The PDK used here is ASAP7 with modified .lib files: the timing, capacitance and power values were changed, while the .lef, .gds and wire RC files are unchanged. All results below are for the modified .lib, and differ from what the original PDK gives.

File: src/rtl/lsu_load_align_queue.sv
// lsu_load_align_queue
//   Tracks outstanding loads between issue and writeback. Each issued load
//   pushes its {id, fn3, byte offset} into an attribute FIFO. In-order memory
//   responses fill a data FIFO. The two FIFO heads pair up to produce an
//   aligned, sign/zero-extended writeback result.
//
// Ports
//   clk, rst_n            clock; synchronous active-low reset
//   issue_valid/ready     load issue handshake (ready = room for another load)
//   issue_id/fn3/byte     attributes of the issued load
//   rsp_valid/rsp_data    in-order raw read words, no backpressure
//   wb_valid/ready        writeback handshake
//   wb_id/wb_data         ID and aligned result of the head load
//   outstanding           loads issued but not yet written back
//   rsp_err               sticky flag: a response arrived with no pending load
//
// Configuration
//   LSU_LOAD_ALIGN_OUT_REG_EN  when defined, results pass through a 2-entry
//                              output skid register (latency 2, full rate).

module lsu_load_align_queue #(
  parameter int DEPTH = 4,
  parameter int ID_W  = 3
) (
  input  logic                       clk,
  input  logic                       rst_n,
  input  logic                       issue_valid,
  output logic                       issue_ready,
  input  logic [ID_W-1:0]            issue_id,
  input  logic [2:0]                 issue_fn3,
  input  logic [1:0]                 issue_byte,
  input  logic                       rsp_valid,
  input  logic [31:0]                rsp_data,
  output logic                       wb_valid,
  input  logic                       wb_ready,
  output logic [ID_W-1:0]            wb_id,
  output logic [31:0]                wb_data,
  output logic [$clog2(DEPTH+1)-1:0] outstanding,
  output logic                       rsp_err
);

  localparam int CNT_W  = $clog2(DEPTH+1);
  localparam int PTR_W  = $clog2(DEPTH);
  localparam int ATTR_W = ID_W + 5;
  localparam logic [CNT_W-1:0] DEPTH_C = CNT_W'(DEPTH);

  function automatic logic [CNT_W-1:0] cnt_upd(input logic [CNT_W-1:0] c,
                                               input logic inc, input logic dec);
    logic [CNT_W-1:0] r;
    r = c;
    if (inc && !dec)      r = c + CNT_W'(1);
    else if (dec && !inc) r = c - CNT_W'(1);
    return r;
  endfunction

  function automatic logic [31:0] align_load(input logic [2:0] fn3,
                                             input logic [1:0] bsel,
                                             input logic [31:0] raw);
    logic [31:0] sh;
    sh = raw >> {bsel, 3'b000};
    case (fn3)
      3'b000:  return {{24{sh[7]}}, sh[7:0]};
      3'b100:  return {24'd0, sh[7:0]};
      3'b001:  return {{16{sh[15]}}, sh[15:0]};
      3'b101:  return {16'd0, sh[15:0]};
      default: return raw;
    endcase
  endfunction

  // Storage
  logic [ATTR_W-1:0] attr_mem [DEPTH];
  logic [31:0]       data_mem [DEPTH];

  // State
  logic [PTR_W-1:0] attr_wr_q, attr_wr_d, attr_rd_q, attr_rd_d;
  logic [PTR_W-1:0] data_wr_q, data_wr_d, data_rd_q, data_rd_d;
  logic [CNT_W-1:0] attr_cnt_q, attr_cnt_d, data_cnt_q, data_cnt_d;
  logic [CNT_W-1:0] pend_q, pend_d, out_q, out_d;
  logic             err_q, err_d;

  logic             issue_fire, rsp_fire, head_valid, head_pop, wb_pop;
  logic [ID_W-1:0]  head_id;
  logic [2:0]       head_fn3;
  logic [1:0]       head_byte;
  logic [31:0]      aligned;

  // A new issue is only admitted against the registered count, so a
  // same-cycle writeback pop never frees a slot early.
  assign issue_ready = (out_q < DEPTH_C);
  assign issue_fire  = issue_valid & issue_ready;
  // Only loads issued in earlier cycles can absorb a response.
  assign rsp_fire    = rsp_valid & (pend_q != '0);
  assign head_valid  = (attr_cnt_q != '0) & (data_cnt_q != '0);

  assign {head_id, head_fn3, head_byte} = attr_mem[attr_rd_q];
  assign aligned = align_load(head_fn3, head_byte, data_mem[data_rd_q]);

  assign outstanding = out_q;
  assign rsp_err     = err_q;

`ifdef LSU_LOAD_ALIGN_OUT_REG_EN
  logic [ID_W+31:0] skid_mem [2];
  logic             skid_wr_q, skid_rd_q;
  logic [1:0]       skid_cnt_q;

  assign wb_valid          = (skid_cnt_q != 2'd0);
  assign {wb_id, wb_data}  = skid_mem[skid_rd_q];
  assign wb_pop            = wb_valid & wb_ready;
  // Refill the skid when it has room or is draining this cycle.
  assign head_pop          = head_valid & ((skid_cnt_q != 2'd2) | wb_pop);

  always_ff @(posedge clk) begin
    if (!rst_n) begin
      skid_wr_q  <= 1'b0;
      skid_rd_q  <= 1'b0;
      skid_cnt_q <= 2'd0;
    end else begin
      if (head_pop) begin
        skid_mem[skid_wr_q] <= {head_id, aligned};
        skid_wr_q           <= ~skid_wr_q;
      end
      if (wb_pop) skid_rd_q <= ~skid_rd_q;
      if (head_pop && !wb_pop)      skid_cnt_q <= skid_cnt_q + 2'd1;
      else if (wb_pop && !head_pop) skid_cnt_q <= skid_cnt_q - 2'd1;
    end
  end
`else
  assign wb_valid = head_valid;
  assign wb_id    = head_id;
  assign wb_data  = aligned;
  assign head_pop = head_valid & wb_ready;
  assign wb_pop   = head_pop;
`endif

  always_comb begin
    attr_wr_d  = attr_wr_q + PTR_W'(issue_fire);
    attr_rd_d  = attr_rd_q + PTR_W'(head_pop);
    data_wr_d  = data_wr_q + PTR_W'(rsp_fire);
    data_rd_d  = data_rd_q + PTR_W'(head_pop);
    attr_cnt_d = cnt_upd(attr_cnt_q, issue_fire, head_pop);
    data_cnt_d = cnt_upd(data_cnt_q, rsp_fire, head_pop);
    pend_d     = cnt_upd(pend_q, issue_fire, rsp_fire);
    out_d      = cnt_upd(out_q, issue_fire, wb_pop);
    err_d      = err_q | (rsp_valid & (pend_q == '0));
  end

  always_ff @(posedge clk) begin
    if (!rst_n) begin
      attr_wr_q  <= '0;
      attr_rd_q  <= '0;
      data_wr_q  <= '0;
      data_rd_q  <= '0;
      attr_cnt_q <= '0;
      data_cnt_q <= '0;
      pend_q     <= '0;
      out_q      <= '0;
      err_q      <= 1'b0;
    end else begin
      attr_wr_q  <= attr_wr_d;
      attr_rd_q  <= attr_rd_d;
      data_wr_q  <= data_wr_d;
      data_rd_q  <= data_rd_d;
      attr_cnt_q <= attr_cnt_d;
      data_cnt_q <= data_cnt_d;
      pend_q     <= pend_d;
      out_q      <= out_d;
      err_q      <= err_d;
    end
  end

  // FIFO storage carries no reset; the counters qualify its contents.
  always_ff @(posedge clk) begin
    if (issue_fire) attr_mem[attr_wr_q] <= {issue_id, issue_fn3, issue_byte};
    if (rsp_fire)   data_mem[data_wr_q] <= rsp_data;
  end

endmodule

File: config.mk
export PLATFORM = asap7
export DESIGN_NAME = lsu_load_align_queue
export DESIGN_NICKNAME = d
export VERILOG_FILES = /design/src/rtl/lsu_load_align_queue.sv
export SDC_FILE = /design/constraint.sdc
export NUM_CORES = 1
export LEC_CHECK = 0
export BUFFER_PORTS_ARGS = -buffer_cell BUFx4_ASAP7_75t_R
export CORE_MARGIN = 1
export CORE_UTILIZATION = 61
export CORNER = WC
export CTS_BUF_LIST = BUFx8_ASAP7_75t_R
export DETAILED_ROUTE_END_ITERATION = 6
export GPL_TIMING_DRIVEN = 1
export PLACE_DENSITY = 0.83
export RECOVER_POWER = 25
export SLEW_MARGIN = 30
export SYNTH_ARGS = -nofsm -noshare
export SYNTH_HDL_FRONTEND = slang
export SYNTH_SLANG_ARGS = --single-unit
export WC_NLDM_LIB_FILES = /design/modified/asap7sc7p5t_AO_RVT_SS_nldm_211120.lib /design/modified/asap7sc7p5t_INVBUF_RVT_SS_nldm_220122.lib /design/modified/asap7sc7p5t_OA_RVT_SS_nldm_211120.lib /design/modified/asap7sc7p5t_SIMPLE_RVT_SS_nldm_211120.lib /design/modified/asap7sc7p5t_SEQ_RVT_SS_nldm_220123.lib
File: constraint.sdc
# times in ps, capacitances in fF
create_clock -name clk -period 480 [get_ports clk]
set_input_delay 48 -clock clk [delete_from_list [all_inputs] [get_ports clk]]
set_output_delay 48 -clock clk [all_outputs]
set_load 2 [all_outputs]
File: asap7_excerpts/config.mk
# From asap7/config.mk (excerpt)
# A value set with ?= is a default, which the design's own settings replace.
export DONT_USE_CELLS          = *x1p*_ASAP7* *xp*_ASAP7*
export DONT_USE_CELLS          += SDF* ICG*
export PLACE_DENSITY ?= 0.60
export MIN_ROUTING_LAYER       ?= M2
export MIN_CLK_ROUTING_LAYER   ?= M4
export MAX_ROUTING_LAYER       ?= M7
File: asap7_excerpts/tech.lef
# From asap7/lef/asap7_tech_1x_201209.lef (excerpt)
LAYER M2
  TYPE ROUTING ;
  DIRECTION HORIZONTAL ;
  WIDTH 0.018 ;
  PITCH 0.045 0.036 ;
END M2
LAYER M3
  TYPE ROUTING ;
  DIRECTION VERTICAL ;
  PITCH 0.036 ;
  WIDTH 0.018 ;
END M3
LAYER M4
  TYPE ROUTING ;
  DIRECTION HORIZONTAL ;
  PITCH 0.048 ;
  WIDTH 0.024 ;
END M4
LAYER M5
  TYPE ROUTING ;
  DIRECTION VERTICAL ;
  PITCH 0.048 ;
  WIDTH 0.024 ;
END M5
LAYER M6
  TYPE ROUTING ;
  DIRECTION HORIZONTAL ;
  PITCH 0.064 ;
  WIDTH 0.032 ;
END M6
LAYER M7
  TYPE ROUTING ;
  DIRECTION VERTICAL ;
  PITCH 0.064 ;
  WIDTH 0.032 ;
  TYPE ROUTING ;
  DIRECTION VERTICAL ;
END M7
# From asap7/lef/asap7sc7p5t_28_R_1x_220121a.lef (excerpt)
SITE asap7sc7p5t
  CLASS CORE ;
  SIZE 0.054 BY 0.270 ;
END asap7sc7p5t
File: asap7_excerpts/setRC.tcl
# From asap7/setRC.tcl (excerpt)
# Resistance in kohm and capacitance in fF, per um of wire. Final timing uses extracted values instead.
set_layer_rc -layer M2 -resistance 4.62311E-02 -capacitance 1.84542E-01
set_layer_rc -layer M3 -resistance 3.63251E-02 -capacitance 1.53955E-01
set_layer_rc -layer M4 -resistance 2.03083E-02 -capacitance 1.89434E-01
set_layer_rc -layer M5 -resistance 1.93005E-02 -capacitance 1.71593E-01
set_layer_rc -layer M6 -resistance 1.18619E-02 -capacitance 1.76146E-01
set_layer_rc -layer M7 -resistance 1.25311E-02 -capacitance 1.47030E-01
set_wire_rc -signal -resistance 3.23151E-02 -capacitance 1.73323E-01
set_wire_rc -clock -resistance 5.13971E-02 -capacitance 1.44549E-01
File: asap7_excerpts/modified/cells.lib
/* modified .lib (not the original values) */
/* An excerpt, not the whole library; the values are the modified ones that the flow read. Cells:
   for some kinds of gate, the type with the most total area after synthesis (run 1). Some cells of
   the worst setup path after layout (run 1) are included. Delay tables are given for some arcs of
   that path, cut to the rows and columns near its slews and loads. Of an arc's conditions, only
   those that set its delay on the path are kept. The other tables are samples, cut to their first
   index points. All files have the units and conditions of the first. Everything else is left out.
   */
/* /design/modified/asap7sc7p5t_AO_RVT_SS_nldm_211120.lib (modified) */
library (asap7sc7p5t_AO_RVT_SS_nldm_211120) {
  delay_model : table_lookup;
  capacitive_load_unit (1,ff);
  leakage_power_unit : "1pW";
  time_unit : "1ps";
  voltage_unit : "1V";
  nom_voltage : 0.63;
  lu_table_template (delay_template_7x7_x1) {
    variable_1 : input_net_transition;
    variable_2 : total_output_net_capacitance;
  }
  power_lut_template (power_template_7x7_x1) {
    variable_1 : input_transition_time;
    variable_2 : total_output_net_capacitance;
  }
  cell (AO21x1_ASAP7_75t_R) {
    area : 0.08748;
    leakage_power () {
      value : 1228.59;
    }
    pin (Y) {
      direction : output;
      function : "(A1 * A2) + (B)";
      timing () {
        related_pin : "B";
        timing_sense : positive_unate;
        timing_type : combinational;
        when : "(!A1 * A2)";
        cell_fall (delay_template_7x7_x1) {
          index_1 ("40, 80, 160");
          index_2 ("1.44, 2.88");
          values ( \
            "32.2973, 38.1075", \
            "37.5013, 43.5587", \
            "44.8239, 51.0842" \
          );
        }
      }
      internal_power () {
        related_pin : "B";
        when : "(!A1 * !A2)";
        rise_power (power_template_7x7_x1) {
          index_1 ("5, 10");
          index_2 ("0.72, 1.44, 2.88");
          values ( \
            "0.0949525, 0.0980674, 0.100448", \
            "0.0922021, 0.0954375, 0.0980429" \
          );
        }
      }
    }
    pin (A1) {
      direction : input;
      capacitance : 0.617407;
      rise_capacitance : 0.617407;
      fall_capacitance : 0.608472;
    }
    pin (A2) {
      direction : input;
      capacitance : 0.633902;
      rise_capacitance : 0.633617;
      fall_capacitance : 0.633902;
    }
    pin (B) {
      direction : input;
      capacitance : 0.634969;
      rise_capacitance : 0.630409;
      fall_capacitance : 0.634969;
    }
  }
  cell (AO33x2_ASAP7_75t_R) {
    area : 0.1458;
    pin (Y) {
      direction : output;
      function : "(A1 * A2 * A3) + (B1 * B2 * B3)";
      timing () {
        related_pin : "A1";
        timing_sense : positive_unate;
        timing_type : combinational;
        when : "(A2 * A3 * B1 * B2 * !B3)";
        cell_fall (delay_template_7x7_x1) {
          index_1 ("10, 20");
          index_2 ("2.88, 5.76");
          values ( \
            "48.7433, 56.1288", \
            "50.5798, 57.9789" \
          );
        }
      }
    }
    pin (A1) {
      direction : input;
      capacitance : 0.54859;
      rise_capacitance : 0.545426;
      fall_capacitance : 0.54859;
    }
    pin (A2) {
      direction : input;
      capacitance : 0.474089;
      rise_capacitance : 0.474089;
      fall_capacitance : 0.470609;
    }
    pin (A3) {
      direction : input;
      capacitance : 0.51453;
      rise_capacitance : 0.51453;
      fall_capacitance : 0.509284;
    }
    pin (B1) {
      direction : input;
      capacitance : 0.58818;
      rise_capacitance : 0.58818;
      fall_capacitance : 0.588116;
    }
    pin (B2) {
      direction : input;
      capacitance : 0.518873;
      rise_capacitance : 0.518873;
      fall_capacitance : 0.51283;
    }
    pin (B3) {
      direction : input;
      capacitance : 0.54376;
      rise_capacitance : 0.54376;
      fall_capacitance : 0.536693;
    }
  }
}
/* /design/modified/asap7sc7p5t_INVBUF_RVT_SS_nldm_220122.lib (modified) */
library (asap7sc7p5t_INVBUF_RVT_SS_nldm_211120) {
  lu_table_template (delay_template_7x7_x1) {
    variable_1 : input_net_transition;
    variable_2 : total_output_net_capacitance;
  }
  cell (BUFx2_ASAP7_75t_R) {
    area : 0.0729;
    leakage_power () {
      value : 2319.66;
    }
    pin (Y) {
      direction : output;
      function : "A";
    }
    pin (A) {
      direction : input;
      capacitance : 0.602735;
      rise_capacitance : 0.602735;
      fall_capacitance : 0.602586;
    }
  }
  cell (BUFx6f_ASAP7_75t_R) {
    area : 0.1458;
    pin (Y) {
      direction : output;
      function : "A";
      timing () {
        related_pin : "A";
        timing_sense : positive_unate;
        timing_type : combinational;
        cell_fall (delay_template_7x7_x1) {
          index_1 ("20, 40");
          index_2 ("5.76, 11.52, 23.04");
          values ( \
            "24.4663, 28.757, 36.3533", \
            "29.7131, 33.9813, 41.5505" \
          );
        }
      }
    }
    pin (A) {
      direction : input;
      capacitance : 1.3319;
      rise_capacitance : 1.3319;
      fall_capacitance : 1.33044;
    }
  }
  cell (INVx1_ASAP7_75t_R) {
    area : 0.04374;
    leakage_power () {
      value : 445.51;
    }
    pin (Y) {
      direction : output;
      function : "!A";
    }
    pin (A) {
      direction : input;
      capacitance : 0.549828;
      rise_capacitance : 0.549828;
      fall_capacitance : 0.549206;
    }
  }
  cell (INVx6_ASAP7_75t_R) {
    area : 0.11664;
    pin (Y) {
      direction : output;
      function : "!A";
      timing () {
        related_pin : "A";
        timing_sense : negative_unate;
        timing_type : combinational;
        cell_rise (delay_template_7x7_x1) {
          index_1 ("10, 20, 40");
          index_2 ("5.76, 11.52");
          values ( \
            "7.30113, 10.8804", \
            "9.35991, 12.9114", \
            "12.4742, 17.1196" \
          );
        }
      }
    }
    pin (A) {
      direction : input;
      capacitance : 3.07031;
      rise_capacitance : 3.07031;
      fall_capacitance : 3.06672;
    }
  }
}
/* /design/modified/asap7sc7p5t_OA_RVT_SS_nldm_211120.lib (modified) */
library (asap7sc7p5t_OA_RVT_SS_nldm_211120) {
  lu_table_template (delay_template_7x7_x1) {
    variable_1 : input_net_transition;
    variable_2 : total_output_net_capacitance;
  }
  cell (OA211x2_ASAP7_75t_R) {
    area : 0.11664;
    leakage_power () {
      value : 1481.52;
    }
    pin (Y) {
      direction : output;
      function : "(A1 * B * C) + (A2 * B * C)";
    }
    pin (A1) {
      direction : input;
      capacitance : 0.547547;
      rise_capacitance : 0.544565;
      fall_capacitance : 0.547547;
    }
    pin (A2) {
      direction : input;
      capacitance : 0.582498;
      rise_capacitance : 0.582498;
      fall_capacitance : 0.581953;
    }
    pin (B) {
      direction : input;
      capacitance : 0.44158;
      rise_capacitance : 0.44158;
      fall_capacitance : 0.435521;
    }
    pin (C) {
      direction : input;
      capacitance : 0.453939;
      rise_capacitance : 0.453939;
      fall_capacitance : 0.445605;
    }
  }
  cell (OA31x2_ASAP7_75t_R) {
    area : 0.2187;
    pin (Y) {
      direction : output;
      function : "(A1 * B1) + (A2 * B1) + (A3 * B1)";
      timing () {
        related_pin : "A3";
        timing_sense : positive_unate;
        timing_type : combinational;
        cell_fall (delay_template_7x7_x1) {
          index_1 ("20, 40");
          index_2 ("5.76, 11.52");
          values ( \
            "46.1645, 59.1269", \
            "50.7313, 63.7109" \
          );
        }
      }
    }
    pin (A1) {
      direction : input;
      capacitance : 0.993592;
      rise_capacitance : 0.981551;
      fall_capacitance : 0.993592;
    }
    pin (A2) {
      direction : input;
      capacitance : 0.998745;
      rise_capacitance : 0.989494;
      fall_capacitance : 0.998745;
    }
    pin (A3) {
      direction : input;
      capacitance : 1.21495;
      rise_capacitance : 1.21495;
      fall_capacitance : 1.21115;
    }
    pin (B1) {
      direction : input;
      capacitance : 0.564051;
      rise_capacitance : 0.564051;
      fall_capacitance : 0.557153;
    }
  }
}
/* /design/modified/asap7sc7p5t_SIMPLE_RVT_SS_nldm_211120.lib (modified) */
library (asap7sc7p5t_SIMPLE_RVT_SS_nldm_211120) {
  lu_table_template (delay_template_7x7_x1) {
    variable_1 : input_net_transition;
    variable_2 : total_output_net_capacitance;
  }
  power_lut_template (power_template_7x7_x1) {
    variable_1 : input_transition_time;
    variable_2 : total_output_net_capacitance;
  }
  cell (AND2x2_ASAP7_75t_R) {
    area : 0.08748;
    leakage_power () {
      value : 2845.66;
    }
    pin (Y) {
      direction : output;
      function : "(A * B)";
      timing () {
        related_pin : "A";
        timing_sense : positive_unate;
        timing_type : combinational;
        cell_rise (delay_template_7x7_x1) {
          index_1 ("5, 10");
          index_2 ("1.44, 2.88");
          values ( \
            "28.0483, 33.6723", \
            "29.4617, 35.0829" \
          );
        }
      }
    }
    pin (A) {
      direction : input;
      capacitance : 0.626494;
      rise_capacitance : 0.626494;
      fall_capacitance : 0.612016;
    }
    pin (B) {
      direction : input;
      capacitance : 0.686543;
      rise_capacitance : 0.685843;
      fall_capacitance : 0.686543;
    }
  }
  cell (FAx1_ASAP7_75t_R) {
    area : 0.20412;
    leakage_power () {
      value : 2902.81;
    }
    pin (CON) {
      direction : output;
      function : "(!A * !B) + (!A * !CI) + (!B * !CI)";
      timing () {
        related_pin : "A";
        timing_sense : negative_unate;
        timing_type : combinational;
        cell_rise (delay_template_7x7_x1) {
          index_1 ("5, 10");
          index_2 ("0.72, 1.44");
          values ( \
            "24.9607, 32.9459", \
            "26.4188, 34.4284" \
          );
        }
      }
    }
    pin (SN) {
      direction : output;
      function : "(A * B * !CI) + (A * !B * CI) + (!A * B * CI) + (!A * !B * !CI)";
    }
    pin (A) {
      direction : input;
      capacitance : 2.0177;
      rise_capacitance : 2.0177;
      fall_capacitance : 2.01374;
    }
    pin (B) {
      direction : input;
      capacitance : 2.20772;
      rise_capacitance : 2.2065;
      fall_capacitance : 2.20772;
    }
    pin (CI) {
      direction : input;
      capacitance : 1.67532;
      rise_capacitance : 1.6698;
      fall_capacitance : 1.67532;
    }
  }
  cell (NAND2x1_ASAP7_75t_R) {
    area : 0.08748;
    leakage_power () {
      value : 1081.09;
    }
    pin (Y) {
      direction : output;
      function : "(!A) + (!B)";
      timing () {
        related_pin : "A";
        timing_sense : negative_unate;
        timing_type : combinational;
        cell_rise (delay_template_7x7_x1) {
          index_1 ("5, 10");
          index_2 ("0.72, 1.44, 2.88");
          values ( \
            "13.2847, 17.497, 25.7443", \
            "14.7439, 18.9924, 27.2739" \
          );
        }
      }
    }
    pin (A) {
      direction : input;
      capacitance : 1.13763;
      rise_capacitance : 1.13763;
      fall_capacitance : 1.09768;
    }
    pin (B) {
      direction : input;
      capacitance : 1.13707;
      rise_capacitance : 1.13695;
      fall_capacitance : 1.13707;
    }
  }
  cell (NOR2x1_ASAP7_75t_R) {
    area : 0.08748;
    leakage_power () {
      value : 1420.16;
    }
    pin (Y) {
      direction : output;
      function : "(!A * !B)";
      timing () {
        related_pin : "A";
        timing_sense : negative_unate;
        timing_type : combinational;
        cell_rise (delay_template_7x7_x1) {
          index_1 ("5, 10");
          index_2 ("0.72, 1.44");
          values ( \
            "12.2713, 16.3634", \
            "13.7076, 17.83" \
          );
        }
      }
      internal_power () {
        related_pin : "B";
        rise_power (power_template_7x7_x1) {
          index_1 ("5, 10, 20");
          index_2 ("0.72, 1.44");
          values ( \
            "0.266804, 0.270687", \
            "0.25965, 0.264308", \
            "0.25388, 0.257669" \
          );
        }
      }
    }
    pin (A) {
      direction : input;
      capacitance : 1.10944;
      rise_capacitance : 1.07745;
      fall_capacitance : 1.10944;
    }
    pin (B) {
      direction : input;
      capacitance : 1.12767;
      rise_capacitance : 1.12767;
      fall_capacitance : 1.12564;
    }
  }
  cell (OR2x2_ASAP7_75t_R) {
    area : 0.08748;
    leakage_power () {
      value : 2099.84;
    }
    pin (Y) {
      direction : output;
      function : "(A) + (B)";
    }
    pin (A) {
      direction : input;
      capacitance : 0.624405;
      rise_capacitance : 0.613329;
      fall_capacitance : 0.624405;
    }
    pin (B) {
      direction : input;
      capacitance : 0.642604;
      rise_capacitance : 0.642604;
      fall_capacitance : 0.641276;
    }
  }
  cell (OR4x1_ASAP7_75t_R) {
    area : 0.10206;
    pin (Y) {
      direction : output;
      function : "(A) + (B) + (C) + (D)";
      timing () {
        related_pin : "B";
        timing_sense : positive_unate;
        timing_type : combinational;
        cell_fall (delay_template_7x7_x1) {
          index_1 ("5, 10, 20");
          index_2 ("0.72, 1.44, 2.88");
          values ( \
            "48.234, 53.9059, 63.0009", \
            "49.014, 54.7007, 63.782", \
            "50.6215, 56.3133, 65.393" \
          );
        }
      }
    }
    pin (A) {
      direction : input;
      capacitance : 0.731264;
      rise_capacitance : 0.731264;
      fall_capacitance : 0.727544;
    }
    pin (B) {
      direction : input;
      capacitance : 0.673042;
      rise_capacitance : 0.664595;
      fall_capacitance : 0.673042;
    }
    pin (C) {
      direction : input;
      capacitance : 0.667726;
      rise_capacitance : 0.65729;
      fall_capacitance : 0.667726;
    }
    pin (D) {
      direction : input;
      capacitance : 0.692929;
      rise_capacitance : 0.680184;
      fall_capacitance : 0.692929;
    }
  }
  cell (XNOR2x2_ASAP7_75t_R) {
    area : 0.16038;
    leakage_power () {
      value : 2623.97;
    }
    pin (Y) {
      direction : output;
      function : "(A * B) + (!A * !B)";
      timing () {
        related_pin : "A";
        timing_sense : positive_unate;
        timing_type : combinational;
        when : "B";
        cell_rise (delay_template_7x7_x1) {
          index_1 ("5, 10");
          index_2 ("1.44, 2.88, 5.76");
          values ( \
            "33.5149, 39.7001, 50.3871", \
            "34.9058, 41.0932, 51.7812" \
          );
        }
      }
    }
    pin (A) {
      direction : input;
      capacitance : 0.839038;
      rise_capacitance : 0.838281;
      fall_capacitance : 0.839038;
    }
    pin (B) {
      direction : input;
      capacitance : 0.798676;
      rise_capacitance : 0.798676;
      fall_capacitance : 0.719493;
    }
  }
}
/* /design/modified/asap7sc7p5t_SEQ_RVT_SS_nldm_220123.lib (modified) */
library (asap7sc7p5t_SEQ_RVT_SS_nldm_220123) {
  lu_table_template (delay_template_7x7) {
    variable_1 : input_net_transition;
    variable_2 : total_output_net_capacitance;
  }
  power_lut_template (passive_power_template_7x1) {
    variable_1 : input_transition_time;
  }
  cell (DFFHQNx1_ASAP7_75t_R) {
    area : 0.2916;
    leakage_power () {
      value : 2329.7;
    }
    pin (QN) {
      direction : output;
      function : "IQN";
    }
    pin (CLK) {
      direction : input;
      capacitance : 0.61636;
      rise_capacitance : 0.616262;
      fall_capacitance : 0.61636;
      internal_power () {
        when : "(!D * !QN)";
        fall_power (passive_power_template_7x1) {
          index_1 ("5, 10, 20");
          values ( \
            "0.532536, 0.530055, 0.52522" \
          );
        }
      }
    }
    pin (D) {
      direction : input;
      capacitance : 0.724122;
      rise_capacitance : 0.724122;
      fall_capacitance : 0.715747;
    }
    ff (IQN,IQNN) {
      clocked_on : "CLK";
      next_state : "!D";
    }
  }
  cell (DFFHQNx2_ASAP7_75t_R) {
    area : 0.30618;
    pin (QN) {
      direction : output;
      function : "IQN";
      timing () {
        related_pin : "CLK";
        timing_sense : non_unate;
        timing_type : rising_edge;
        cell_fall (delay_template_7x7) {
          index_1 ("20, 40");
          index_2 ("2.88, 5.76");
          values ( \
            "60.4874, 69.2129", \
            "64.5578, 73.2809" \
          );
        }
      }
    }
    pin (CLK) {
      direction : input;
      capacitance : 0.618475;
      rise_capacitance : 0.618475;
      fall_capacitance : 0.616307;
    }
    pin (D) {
      direction : input;
      capacitance : 0.72461;
      rise_capacitance : 0.72461;
      fall_capacitance : 0.716307;
    }
    ff (IQN,IQNN) {
      clocked_on : "CLK";
      next_state : "!D";
    }
  }
}
Results with the modified .lib:
Word level (Yosys, flattened, before mapping)
Memories as Yosys holds them, arrays and structs flattened. A register that Yosys moved wholly into a read port is not among the register bits.
Cells that the tools add are included.
{"block": "op_classes", "n_shift": 1, "div_mod_pow": 0, "bitwise_logic": 6, "reduce_logical": 17, "addsub": 12, "n_mul": 0, "n_eq_ne": 3, "n_mux": 15, "order_cmp": 1}
{"op": "$pmux 32 s4", "count": 1}
{"op": "$shr 32x5->16", "count": 1}
{"op": "$mux 3", "count": 8}
{"op": "$add 3x1->3 const B", "count": 4}
{"op": "$sub 3x1->3 const B", "count": 4}
{"op": "$reduce_bool 3->1", "count": 3}
{"op": "$add 2x1->2", "count": 4}
{"op": "$eq 3x3->1 const B", "count": 2}
{"op": "$logic_and 1x1->1", "count": 6}
{"op": "$logic_not 3->1", "count": 2}
{"op": "$reduce_bool 2->1", "count": 3}
{"op": "$and 1x1->1", "count": 5}
{"op": "$mux 1", "count": 4}
{"op": "$mux 2", "count": 2}
{"op": "$eq 3x1->1 const B", "count": 1}
{"op": "$logic_not 1->1", "count": 3}
{"op": "$lt 3x3->1 const B", "count": 1}
{"op": "$or 1x1->1", "count": 1}
{"block": "word_totals", "mem_bits_rw": 160, "inputBits": 45, "latch_bits": 0, "output_inout_bits": 41, "word_cells": 66, "n_memories": 2, "mem_bits_ro": 0, "register_bits": 21}
{"memory": "data_mem", "words": 4, "word_bits": 32, "read_ports": 1, "rd_ports_with_merged_regs": 1, "write_ports": 1, "line": "72", "text": "logic [31:0] data_mem [DEPTH];"}
{"memory": "attr_mem", "words": 4, "word_bits": 8, "read_ports": 1, "rd_ports_with_merged_regs": 1, "write_ports": 1, "line": "71", "text": "logic [ATTR_W-1:0] attr_mem [DEPTH];"}

Depth between registers and ports, before layout
Gate-level depths: netlist (run 1).
{"block": "depth", "word_depth": 6, "mapped_depth": 10}

Least setup slack after synthesis (run 1)
OpenSTA, ideal clock, no wires.
{"block": "synth_path", "path_kind": "flip-flop to output port", "start": "register, netlist name attr_rd_q[0]", "end": "output wb_data[17]", "t_required_ps": 432.0, "arrival_time_ps": 349.3, "path_slack_ps": 82.7, "stages_incl_launch_ff": 9, "n_path_buf": 2, "path_cell_list": "DFFHQNx1 > BUFx6f > INVx3 > AOI211x1 > OR4x1 > OA211x2 > OA31x2 > BUFx6f > AO21x1"}
{"element": "to (decl)", "line": "37", "text": "output logic [31:0] wb_data,"}

The excerpt's cells in the synthesized netlist (run 1)
{"lib_cell": "DFFHQNx1", "count": 181, "area_um2": 52.780}
{"lib_cell": "AO21x1", "count": 203, "area_um2": 17.758}
{"lib_cell": "NOR2x1", "count": 158, "area_um2": 13.822}
{"lib_cell": "OA211x2", "count": 67, "area_um2": 7.815}
{"lib_cell": "NAND2x1", "count": 61, "area_um2": 5.336}
{"lib_cell": "BUFx2", "count": 54, "area_um2": 3.937}
{"lib_cell": "OR2x2", "count": 36, "area_um2": 3.149}
{"lib_cell": "AND2x2", "count": 35, "area_um2": 3.062}
{"lib_cell": "INVx1", "count": 66, "area_um2": 2.887}
{"lib_cell": "XNOR2x2", "count": 13, "area_um2": 2.085}
{"lib_cell": "OR4x1", "count": 20, "area_um2": 2.041}
{"lib_cell": "BUFx6f", "count": 5, "area_um2": 0.729}
{"lib_cell": "OA31x2", "count": 2, "area_um2": 0.437}
{"lib_cell": "AO33x2", "count": 2, "area_um2": 0.292}
{"lib_cell": "FAx1", "count": 1, "area_um2": 0.204}
{"lib_cell": "other types (18)", "count": 149, "area_um2": 17.234}
{"lib_cell": "total", "count": 1053, "area_um2": 133.567}

Cell delays on the worst setup path of the routed design (run 1)
With extracted wires. A load is pins plus wire; the timer also models wire resistance, so a delay can differ from the table's value at that load.
{"block": "layout_path_start", "path_kind": "flip-flop to output port", "launch_clk_at_ps": 75.3}
{"lib_cell": "DFFHQNx2", "arc": "CLK to QN", "edges": "rise to fall", "wire_delay_in_ps": 0.0, "input_slew_ps": 26.3, "fanout": 3, "load_cap_fF": 4.62, "arc_delay_ps": 66.9, "out_arrival_ps": 142.2}
{"lib_cell": "BUFx6f", "arc": "A to Y", "edges": "fall to fall", "wire_delay_in_ps": 0.1, "input_slew_ps": 35.9, "fanout": 3, "load_cap_fF": 5.80, "arc_delay_ps": 28.5, "out_arrival_ps": 170.9}
{"lib_cell": "INVx6", "arc": "A to Y", "edges": "fall to rise", "wire_delay_in_ps": 0.3, "input_slew_ps": 13.5, "fanout": 5, "load_cap_fF": 6.20, "arc_delay_ps": 8.1, "out_arrival_ps": 179.3}
{"lib_cell": "AOI211x1", "arc": "A2 to Y", "edges": "rise to fall", "wire_delay_in_ps": 0.1, "input_slew_ps": 10.9, "fanout": 4, "load_cap_fF": 3.64, "arc_delay_ps": 35.2, "out_arrival_ps": 214.6}
{"lib_cell": "BUFx2", "arc": "A to Y", "edges": "fall to fall", "wire_delay_in_ps": 0.5, "input_slew_ps": 63.1, "fanout": 1, "load_cap_fF": 0.95, "arc_delay_ps": 34.0, "out_arrival_ps": 249.1}
{"lib_cell": "OR4x1", "arc": "B to Y", "edges": "fall to fall", "wire_delay_in_ps": 0.1, "input_slew_ps": 10.9, "fanout": 1, "load_cap_fF": 0.68, "arc_delay_ps": 48.9, "out_arrival_ps": 298.1}
{"lib_cell": "AO33x2", "arc": "A1 to Y", "edges": "fall to fall", "wire_delay_in_ps": 0.1, "input_slew_ps": 19.4, "fanout": 3, "load_cap_fF": 5.05, "arc_delay_ps": 55.9, "out_arrival_ps": 354.1}
{"lib_cell": "OA31x2", "arc": "A3 to Y", "edges": "fall to fall", "wire_delay_in_ps": 0.3, "input_slew_ps": 32.4, "fanout": 8, "load_cap_fF": 7.06, "arc_delay_ps": 51.1, "out_arrival_ps": 405.4}
{"lib_cell": "AO21x1", "arc": "B to Y", "edges": "fall to fall", "wire_delay_in_ps": 0.5, "input_slew_ps": 43.1, "fanout": 1, "load_cap_fF": 2.03, "arc_delay_ps": 34.9, "out_arrival_ps": 440.8}
{"lib_cell": "BUFx4f", "arc": "A to Y", "edges": "fall to fall", "wire_delay_in_ps": 0.4, "input_slew_ps": 21.8, "fanout": 1, "load_cap_fF": 2.18, "arc_delay_ps": 23.5, "out_arrival_ps": 464.7}
{"block": "layout_capture", "arrival_time_ps": 464.9, "t_required_ps": 432.0, "path_slack_ps": -32.9}

Results with the modified .lib:
==> results of run 1 <==
## flip-flops by register name (all words and copies together), names as in the netlist
register / flops
data_wr_q: 2
rsp_err: 1
attr_mem: 32
attr_rd_q: 2
data_mem: 128
attr_wr_q: 2
pend_q: 3
data_cnt_q: 3
outstanding: 3
attr_cnt_q: 3
data_rd_q: 2
## logic make-up (layout without fill, tap and decap cells)
kind of cell | Yosys count | count (layout) | share of synthesized area
AOI/OAI and AO/OA | 354 | 355 | 0.275
xor gates and xnor gates | 16 | 16 | 0.0192
adders and majority gates | 1 | 1 | 0.00153
buffers and inverters | 144 | 250 | 0.0693
DFF | 181 | 181 | 0.395
and+or+nand+nor | 357 | 358 | 0.240
## worst paths after layout
check,start,to,slack (ps)
worst max-delay path,attr_rd_q[0]$_SDFF_PN0_,wb_data[31],-33
worst min-delay path,issue_id[1],attr_mem[1][6]$_DFFE_PP_,9
worst max register to register,pend_q[0]$_SDFFE_PN0P_,data_mem[0][10]$_DFFE_PP_,85
worst min register to register,attr_mem[3][2]$_DFFE_PP_,attr_mem[3][2]$_DFFE_PP_,51
## metal layers
metal  share of wire  up-vias  track usage
M7                 0        -            0
M3              0.49      576        0.217
M5             0.019        0       0.0238
M4              0.12       64       0.0350
M2              0.38     4989        0.258
M1                 -     3766            -
M6                 0        0            0
## worst register-to-register path: cells and delay by family, from the launching register on
kind / cells / stage delay (ps)
AO/OA/AOI/OAI: 1 / 29
buffers and inverters: 1 / 50
flip-flops: 1 / 72
AND/OR/NAND/NOR: 4 / 237
## cell type report
| class | count | area (sq um) |
|---|---|---|
| Multi-Input combinational cell | 730 | 72.2 |
| Fill cell | 1030 | 60.8 |
| Sequential cell | 181 | 52.8 |
| Timing Repair Buffer | 151 | 16.8 |
| Tap cell | 108 | 3.15 |
| Clock inverter | 15 | 3.13 |
| Inverter | 67 | 3.02 |
| Clock buffer | 17 | 2.97 |
## cells in the final DEF, fill, tap and decap left out, types with 3 or more instances in the layout
cell / instances
AO21x1: 201
DFFHQNx1: 178
NOR2x1: 158
OA211x2: 67
INVx1: 65
BUFx4: 64
NAND2x1: 58
OR2x2: 36
AND2x2: 33
BUFx2: 29
OA21x2: 26
OR4x1: 20
BUFx4f: 20
OAI21x1: 19
AND3x1: 18
BUFx8: 18
BUFx6f: 17
OR3x1: 13
XNOR2x2: 13
AOI21x1: 12
AND4x1: 10
BUFx3: 10
OA22x2: 8
AO211x2: 7
BUFx12f: 6
AND2x4: 5
AOI211x1: 5
INVx6: 4
NAND2x2: 3
NOR3x1: 3
OA31x2: 3
XOR2x2: 3
INVx4: 3
CKINVDCx8: 3
BUFx5: 3
## where the power goes
group | switching (mW) | internal [mW]
sequential | 0.140 | 0.761
combinational | 0.610 | 0.840
clock | 0.180 | 0.137
total | 0.931 | 1.74
## timing repair
action                     CTS  global route
setup endpoints to repair   32            32
gates cloned                 1             3
hold endpoints to repair     0             0
gates resized for setup     40            43
setup buffers               10            21
hold buffers                 0             0
pin swaps                   11            13
==> impl_metrics.tcl, run 1 <==
set metrics [dict create \
    status "complete, but fails checks" \
    violations "setup timing" \
    die_height_um 16.8 \
    antenna_cells 0 \
    via_count 9395 \
    io_buffers 85 \
    drt_iter0_markers 265 \
    ys_types 33 \
    cp-end-kind "output port" \
    synthCells 1053 \
    path_class "reg2out" \
    place_hpwl_um 1760 \
    syn-num-nets 1099 \
    post_drt_wl_per_cell_um 2.06 \
    synth_top_area_frac 0.395 \
    gr-total-overflow 0 \
    grt_max_degree 65 \
    m2_length_um 988 \
    crit_chain "BUFx6f > INVx6 > AOI211x1 > BUFx2 > OR4x1 > AO33x2 > OA31x2 > AO21x1 > BUFx4f" \
    cap_violations 0 \
    cts_max_level 4 \
    dp_slack_ps 13.6 \
    setup_viol 27 \
    post-route-period-util 1.07 \
    max_slew_margin 0.414 \
    final_core_util 0.717 \
    grt_pass1_vias 8224 \
    dr.pass1.iters 4 \
    synth_area_sq_um 134 \
    avgViaCountPerCell 7.40 \
    yosys-top-cells-count "AO21x1 (203), DFFHQNx1 (181), NOR2x1 (158), OA211x2 (67), INVx1 (66)" \
    syn_avg_cell_area_sq_um 0.127 \
    root_buffer "BUFx8" \
    finalHoldViolations 0 \
    ir_drop_mv 8.83 \
    skew_ps 6.97 \
    holdPathStages 2 \
    setup_ws_ps -32.9 \
    start_kind "register" \
    place_congestion 0.570 \
    finalSetupTns_ps -670 \
    wl_m3_um 1270 \
    clk_latency_ps 75 \
    die_area_sq_um 282 \
    drc 0 \
    fp.coreArea_sq_um 215 \
    synth-seq-cells 181 \
    cp_data_required_time_ps 432 \
    synth_most_common_cell "AO21x1" \
    antenna_left 0 \
    fin_nets 1194 \
    hold_path.class "in2reg" \
    max_freq_mhz 1950 \
    crit_slowest_cell "DFFHQNx2" \
    p_leak_nw 1770 \
    powerDensity_nw_per_um2 17300 \
    synthArstFlopShare 0 \
    synthFlopType "DFFHQNx1" \
    slew_viol_final 0 \
    ios 86 \
    tritoncts "built" \
    routed_wl_um 2610 \
    placed_cells 1202 \
    fin_area_sq_um 154 \
    yosys_warnings 1 \
    finalPower_mw 2.67 \
    synthTopCellsByArea "DFFHQNx1 (40%), AO21x1 (13%), NOR2x1 (10%)" \
    path_buf_inv 4 \
    fin_cells 1269 \
    min_period_ps 513 \
    hold_ws_ps 8.57 \
    drive_gt1_frac 0.342 \
    reg2reg_depth 6 \
    arrival_ps 465 \
    clock_path_buffers 2 \
    dpl_cell_area_sq_um 142 \
    grt_usage 0.110 \
    worstMarginPinSlew_ps 187 \
    grt_pass1_wl_um 4030 \
    yosysSeqAreaShare 0.395 \
    critPathTopFamily "compound AO/OA/AOI/OAI gates" \
    path_clk_slew_ps 29 \
    synth_largest_area_cell "DFFHQNx1" \
    max_stage_delay_ps 67 \
    numCtsBuffers 17 \
    path_depth 9 \
    dr_wl_m4_um 303 \
    initial_utilization 0.621 \
    worst-path-max-fanout 8 \
    dieWidth_um 16.8 \
    placementRows 54 \
    cts_sinks 181 \
    area_growth_pct 15.4 \
    rsz0062_at_grt "yes" \
]
Note: power is estimated with default switching activity, not from simulation.
==> run 2: changes to the inputs <==
CELL_PAD_IN_SITES_DETAIL_PLACEMENT = 1   (was not set)
CELL_PAD_IN_SITES_GLOBAL_PLACEMENT = 1   (was not set)
CORE_MARGIN = not set   (was 1)
CORE_UTILIZATION = 49   (was 61)
PLACE_DENSITY = not set   (was 0.83)
PLACE_DENSITY_LB_ADDON = 0.1   (was not set)
Results with the modified .lib:
==> run 2 against run 1 <==
  * The run still ends with setup timing unresolved
  * Flip-flop and latch count unchanged
  * Via count fell by 0.78%
  * Die area up 21%
  * Clock skew grew 0.64 ps
  * Register-to-register slack worse by 17 ps
  * Critical path depth unchanged
  * Setup slack better by 5.5 ps
  * Critical path type unchanged
  * Critical endpoint is now wb_data[14]
==> impl_metrics.tcl, run 2 (synthesis gave the netlist of run 1 again) <==
set metrics [dict create \
    io_buffers 85 \
    area_growth_pct 16.4 \
    die_height_um 18.5 \
    multi_input_area_sq_um 72.2 \
    post_drt_wl_per_cell_um 2.28 \
    cap_violations 0 \
    reg2reg_depth 6 \
    grt_pass1_wl_um 4550 \
    placementRows 60 \
    drc 0 \
    numCtsBuffers 17 \
    endpoint "wb_data[14]" \
    worst-path-max-fanout 17 \
    reg_top3 "data_mem x128, attr_mem x32" \
    place_hpwl_um 1970 \
    initial_utilization 0.501 \
    final_common_cell "AO21x1" \
    status "complete, but fails checks" \
    worstMarginPinSlew_ps 218 \
    grt_max_degree 65 \
    reg2reg_to "data_mem[0][11]$_DFFE_PP_" \
    rr_startpoint "pend_q[0]$_SDFFE_PN0P_" \
    place_congestion 0.600 \
    cts_sinks 181 \
    rrSetupSlack_ps 68 \
    skew_ps 7.60 \
    grt_pass1_vias 8831 \
    grt_usage 0.102 \
    fin_nets 1191 \
    root_buffer "BUFx8" \
    min_period_ps 507 \
    die_area_sq_um 343 \
    cp_data_required_time_ps 432 \
    setup_viol 26 \
    largest_reg_flops 128 \
    clk_latency_ps 75 \
    gr-total-overflow 0 \
    antenna_cells 0 \
    drt_iter0_markers 234 \
    tritoncts "built" \
    ios 86 \
    drive_gt1_frac 0.340 \
    dieWidth_um 18.5 \
    avgViaCountPerCell 7.29 \
    cts_max_level 4 \
    max_freq_mhz 1970 \
    cp-startpoint "data_rd_q[1]$_SDFF_PN0_" \
    max_slew_margin 0.317 \
    path_clk_slew_ps 33 \
    powerDensity_nw_per_um2 17300 \
    path_class "reg2out" \
    cp-end-kind "output port" \
    p_leak_nw 1780 \
    clock_path_buffers 2 \
    finalHoldViolations 0 \
    start_kind "register" \
    dr.pass1.iters 4 \
    dp_slack_ps 27.0 \
    finalPower_mw 2.69 \
    slew_viol_final 0 \
    fp.coreArea_sq_um 267 \
    layout_common_cells "AO21x1 (201), DFFHQNx1 (179), NOR2x1 (158)" \
    via_count 9322 \
    rsz0062_at_grt "yes" \
    register_area_sq_um 52.8 \
    arrival_ps 459 \
    post-route-period-util 1.06 \
    nFillCells 1854 \
    ir_drop_mv 9.72 \
    setup_ws_ps -27.4 \
    hp-start "rsp_data[30]" \
    routed_wl_um 2920 \
    violations "setup timing" \
    hold_path.class "in2reg" \
    antenna_left 0 \
    final_core_util 0.583 \
    regMostFlops "data_mem" \
]
-- run 2: worst max-delay path, stage by stage (launching register included) --
cell	delay, ps
DFFHQNx3	66
BUFx6f	28
BUFx12f	27
NAND2x1	13
OA211x2	47
OR4x1	53
OA211x2	46
OA21x2	32
OA22x2	34
BUFx4	31
-- run 2: report_power, final --
part / switching [mW] / internal [mW]
registers: 0.141 / 0.760
clock network: 0.192 / 0.142
logic: 0.616 / 0.835
total: 0.949 / 1.74
-- run 2: how the worst min path moves through the flow --
stage | to | slack (ps) | cells past startpoint
after floorplan | attr_mem[3][2]$_DFFE_PP_ | 49 | 1
after global placement | attr_mem[3][2]$_DFFE_PP_ | 50 | 1
after detailed placement | attr_mem[3][2]$_DFFE_PP_ | 51 | 1
after global routing | data_mem[1][30]$_DFFE_PP_ | 6 | 2
final | data_mem[1][30]$_DFFE_PP_ | 9 | 2
after CTS | attr_mem[0][6]$_DFFE_PP_ | 9 | 2
-- run 2: metrics by stage --
step,TNS [ps],hold WS [ps],cell area (sq um),cells
floorplan,0,48.8,134,1053
CTS,-551,9.04,153,1271
detailed placement,0,50.8,143,1223
global route,-843,5.98,155,1278
global placement,0,50.2,143,1223
finish,-549,8.81,155,1278
-- run 2: what timing repair did --
item / 4_1_cts / 5_1_grt
pin swaps: 13 / 22
setup endpoints to repair: 31 / 31
setup buffers: 14 / 6
resized for setup: 50 / 38
gates cloned: 2 / 2
hold buffers: 0 / 0
-- run 2: final cells by class --
cell class / count / share of cell area
inverter: 67 / 0.0192
clock inverter: 15 / 0.0274
timing repair buffer: 149 / 0.107
multi-input combinational: 729 / 0.465
sequential: 181 / 0.340
clock buffer: 17 / 0.0191
tap: 120 / 0.0225
-- run 2: routing by layer --
layer / global-route usage / wire length (um) / up-vias
M5: 0.0189 / 52 / 0
M4: 0.0260 / 211 / 49
M1: - / - / 3759
M3: 0.199 / 1380 / 379
M6: 0 / 0 / 0
M2: 0.253 / 1270 / 5135
M7: 0 / 0 / -
==> run 3: changes to the inputs <==
==> constraint.sdc (replaced) <==
# times in ps, capacitances in fF
create_clock -name clk -period 480 [get_ports clk]
set_input_delay 96 -clock clk [delete_from_list [all_inputs] [get_ports clk]]
set_output_delay 96 -clock clk [all_outputs]
set_load 2 [all_outputs]
Results with the modified .lib:
==> run 3 against run 2 <==
  * The run still ends with setup timing unresolved
  * Setup slack lost 54 ps
  * Hold slack gained 42 ps
  * Critical endpoint is now wb_data[31]
  * Via count grew 2.6%
  * Non-clock buffer count grew 35
  * Flip-flop and latch count is the same
  * Core utilization grew 1.2 points
  * Routed wire length grew 3.8%
  * Total power grew 1.6%
  * Final area grew 2.1%
  * First-iteration DRC count shrank 9.0%
  * Die area is the same
==> impl_metrics.tcl, run 3 (synthesis gave the netlist of run 1 again) <==
set metrics [dict create \
    status "complete, but fails checks" \
    violations "setup timing" \
    grt_pass1_wl_um 4710 \
    crit_chain "BUFx12f > BUFx12f > NAND2x2 > OA211x2 > OR4x1 > AO33x2 > OA31x2 > AO21x1 > BUFx4f" \
    max_freq_mhz 1780 \
    reg_top3 "data_mem x128, attr_mem x32" \
    fin_nets 1227 \
    initial_utilization 0.501 \
    crit_slowest_cell "DFFHQNx3" \
    fp.coreArea_sq_um 267 \
    cp-end-kind "output port" \
    via_count 9569 \
    place_congestion 0.606 \
    die_area_sq_um 343 \
    antenna_left 0 \
    multi_input_area_sq_um 72.5 \
    avgViaCountPerCell 7.29 \
    slew_viol_final 0 \
    rrSetupSlack_ps 66 \
    arrival_ps 465 \
    final_common_cell "AO21x1" \
    worstHoldEndpoint "attr_mem[3][2]$_DFFE_PP_" \
    hold_ws_ps 50.4 \
    fin_area_sq_um 159 \
    p_leak_nw 1860 \
    holdPathStages 1 \
    rsz0062_at_grt "yes" \
    powerDensity_nw_per_um2 17200 \
    critical_path.most_common_cell "BUFx12f" \
    largest_reg_flops 128 \
    ios 86 \
    clock_path_buffers 2 \
    cts_max_level 4 \
    max_stage_delay_ps 61 \
    io_buffers 85 \
    numCtsBuffers 17 \
    drive_gt1_frac 0.362 \
    hold_path.class "reg2reg" \
    reg2reg_depth 6 \
    cap_violations 0 \
    setup_ws_ps -81.3 \
    reg2reg_to "data_mem[0][11]$_DFFE_PP_" \
    worstMarginPinSlew_ps 209 \
    routed_wl_um 3030 \
    dpl_cell_area_sq_um 147 \
    finalHoldViolations 0 \
    dieWidth_um 18.5 \
    place_hpwl_um 2050 \
    regMostFlops "data_mem" \
    min_period_ps 561 \
    hp-start "attr_mem[3][2]$_DFFE_PP_" \
    area_growth_pct 18.9 \
    post_drt_wl_per_cell_um 2.31 \
    gr-total-overflow 0 \
    cts_sinks 181 \
    finalPower_mw 2.73 \
    holdBufCountCts 0 \
    root_buffer "BUFx8" \
    grt_usage 0.106 \
    nFillCells 1909 \
    dr.pass1.iters 4 \
    start_kind "register" \
    ir_drop_mv 10.3 \
    layout_common_cells "AO21x1 (199), DFFHQNx1 (179), NOR2x1 (158)" \
    path_clk_slew_ps 29 \
    register_area_sq_um 52.8 \
    max_slew_margin 0.348 \
    antenna_cells 0 \
    tritoncts "built" \
    grt_pass1_vias 9159 \
    setup_viol 32 \
    clk_latency_ps 76 \
    die_height_um 18.5 \
    post-route-period-util 1.17 \
    grt_max_degree 65 \
    drt_iter0_markers 213 \
    rr_startpoint "pend_q[0]$_SDFFE_PN0P_" \
    drc 0 \
    path_class "reg2out" \
    cp_data_required_time_ps 384 \
    worst-path-max-fanout 8 \
    placementRows 60 \
    skew_ps 8.99 \
]
[run 3: worst max-delay path, delay by kind of cell, from the launching register on]
family	cells	cell delay, ps
DFF	1	61
AOI/OAI and AO/OA	4	191
buffers and inverters	3	69
and+or+nand+nor	2	65
[run 3: worst max-delay path by stage]
stage	startpoint	to	slack [ps]	cells past startpoint
floorplan	attr_rd_q[0]$_SDFF_PN0_	wb_data[17]	35	8
global placement	data_rd_q[1]$_SDFF_PN0_	wb_data[31]	-9	8
detailed placement	data_rd_q[1]$_SDFF_PN0_	wb_data[19]	-13	8
CTS	data_rd_q[1]$_SDFF_PN0_	wb_data[31]	-81	9
global route	data_rd_q[1]$_SDFF_PN0_	wb_data[19]	-92	9
finish	data_rd_q[1]$_SDFF_PN0_	wb_data[31]	-81	9
[run 3: repair_timing]
item,in CTS,in global routing
setup buffers,3,2
cloned,4,2
setup endpoints to repair,32,32
resized for setup,62,16
pin swaps,14,20
[run 3: cell type report]
cell class / count / share of cell area
multi-input combinational: 730 / 0.456
sequential: 181 / 0.333
timing repair buffer: 184 / 0.123
clock inverter: 13 / 0.0286
tap: 120 / 0.0220
clock buffer: 17 / 0.0187
inverter: 67 / 0.0186
[run 3: per-stage QoR]
step | setup slack (ps) | TNS [ps] | cells | utilization
after global routing | -92.5 | -2625 | 1312 | 0.595
after detailed placement | -12.5 | -208 | 1272 | 0.553
after floorplan | 34.7 | 0 | 1053 | -
after global placement | -8.55 | -129 | 1272 | 0.553
after CTS | -80.6 | -2239 | 1309 | 0.591
final | -81.3 | -2246 | 1312 | 0.595
[run 3: layer usage]
layer,vias up,share of wire,wire (um),track usage
M1,3830,-,-,-
M2,5320,0.41,1240,0.249
M3,363,0.49,1490,0.218
M4,56,0.077,233,0.0297
M5,0,0.019,58,0.0207
M6,0,0,0,0
M7,-,0,0,0
[run 3: where the power goes]
group	switching [mW]	total, mW	internal, mW
clock	0.193	0.335	0.142
sequential	0.142	0.902	0.760
combinational	0.629	1.49	0.862
total	0.964	2.73	1.76
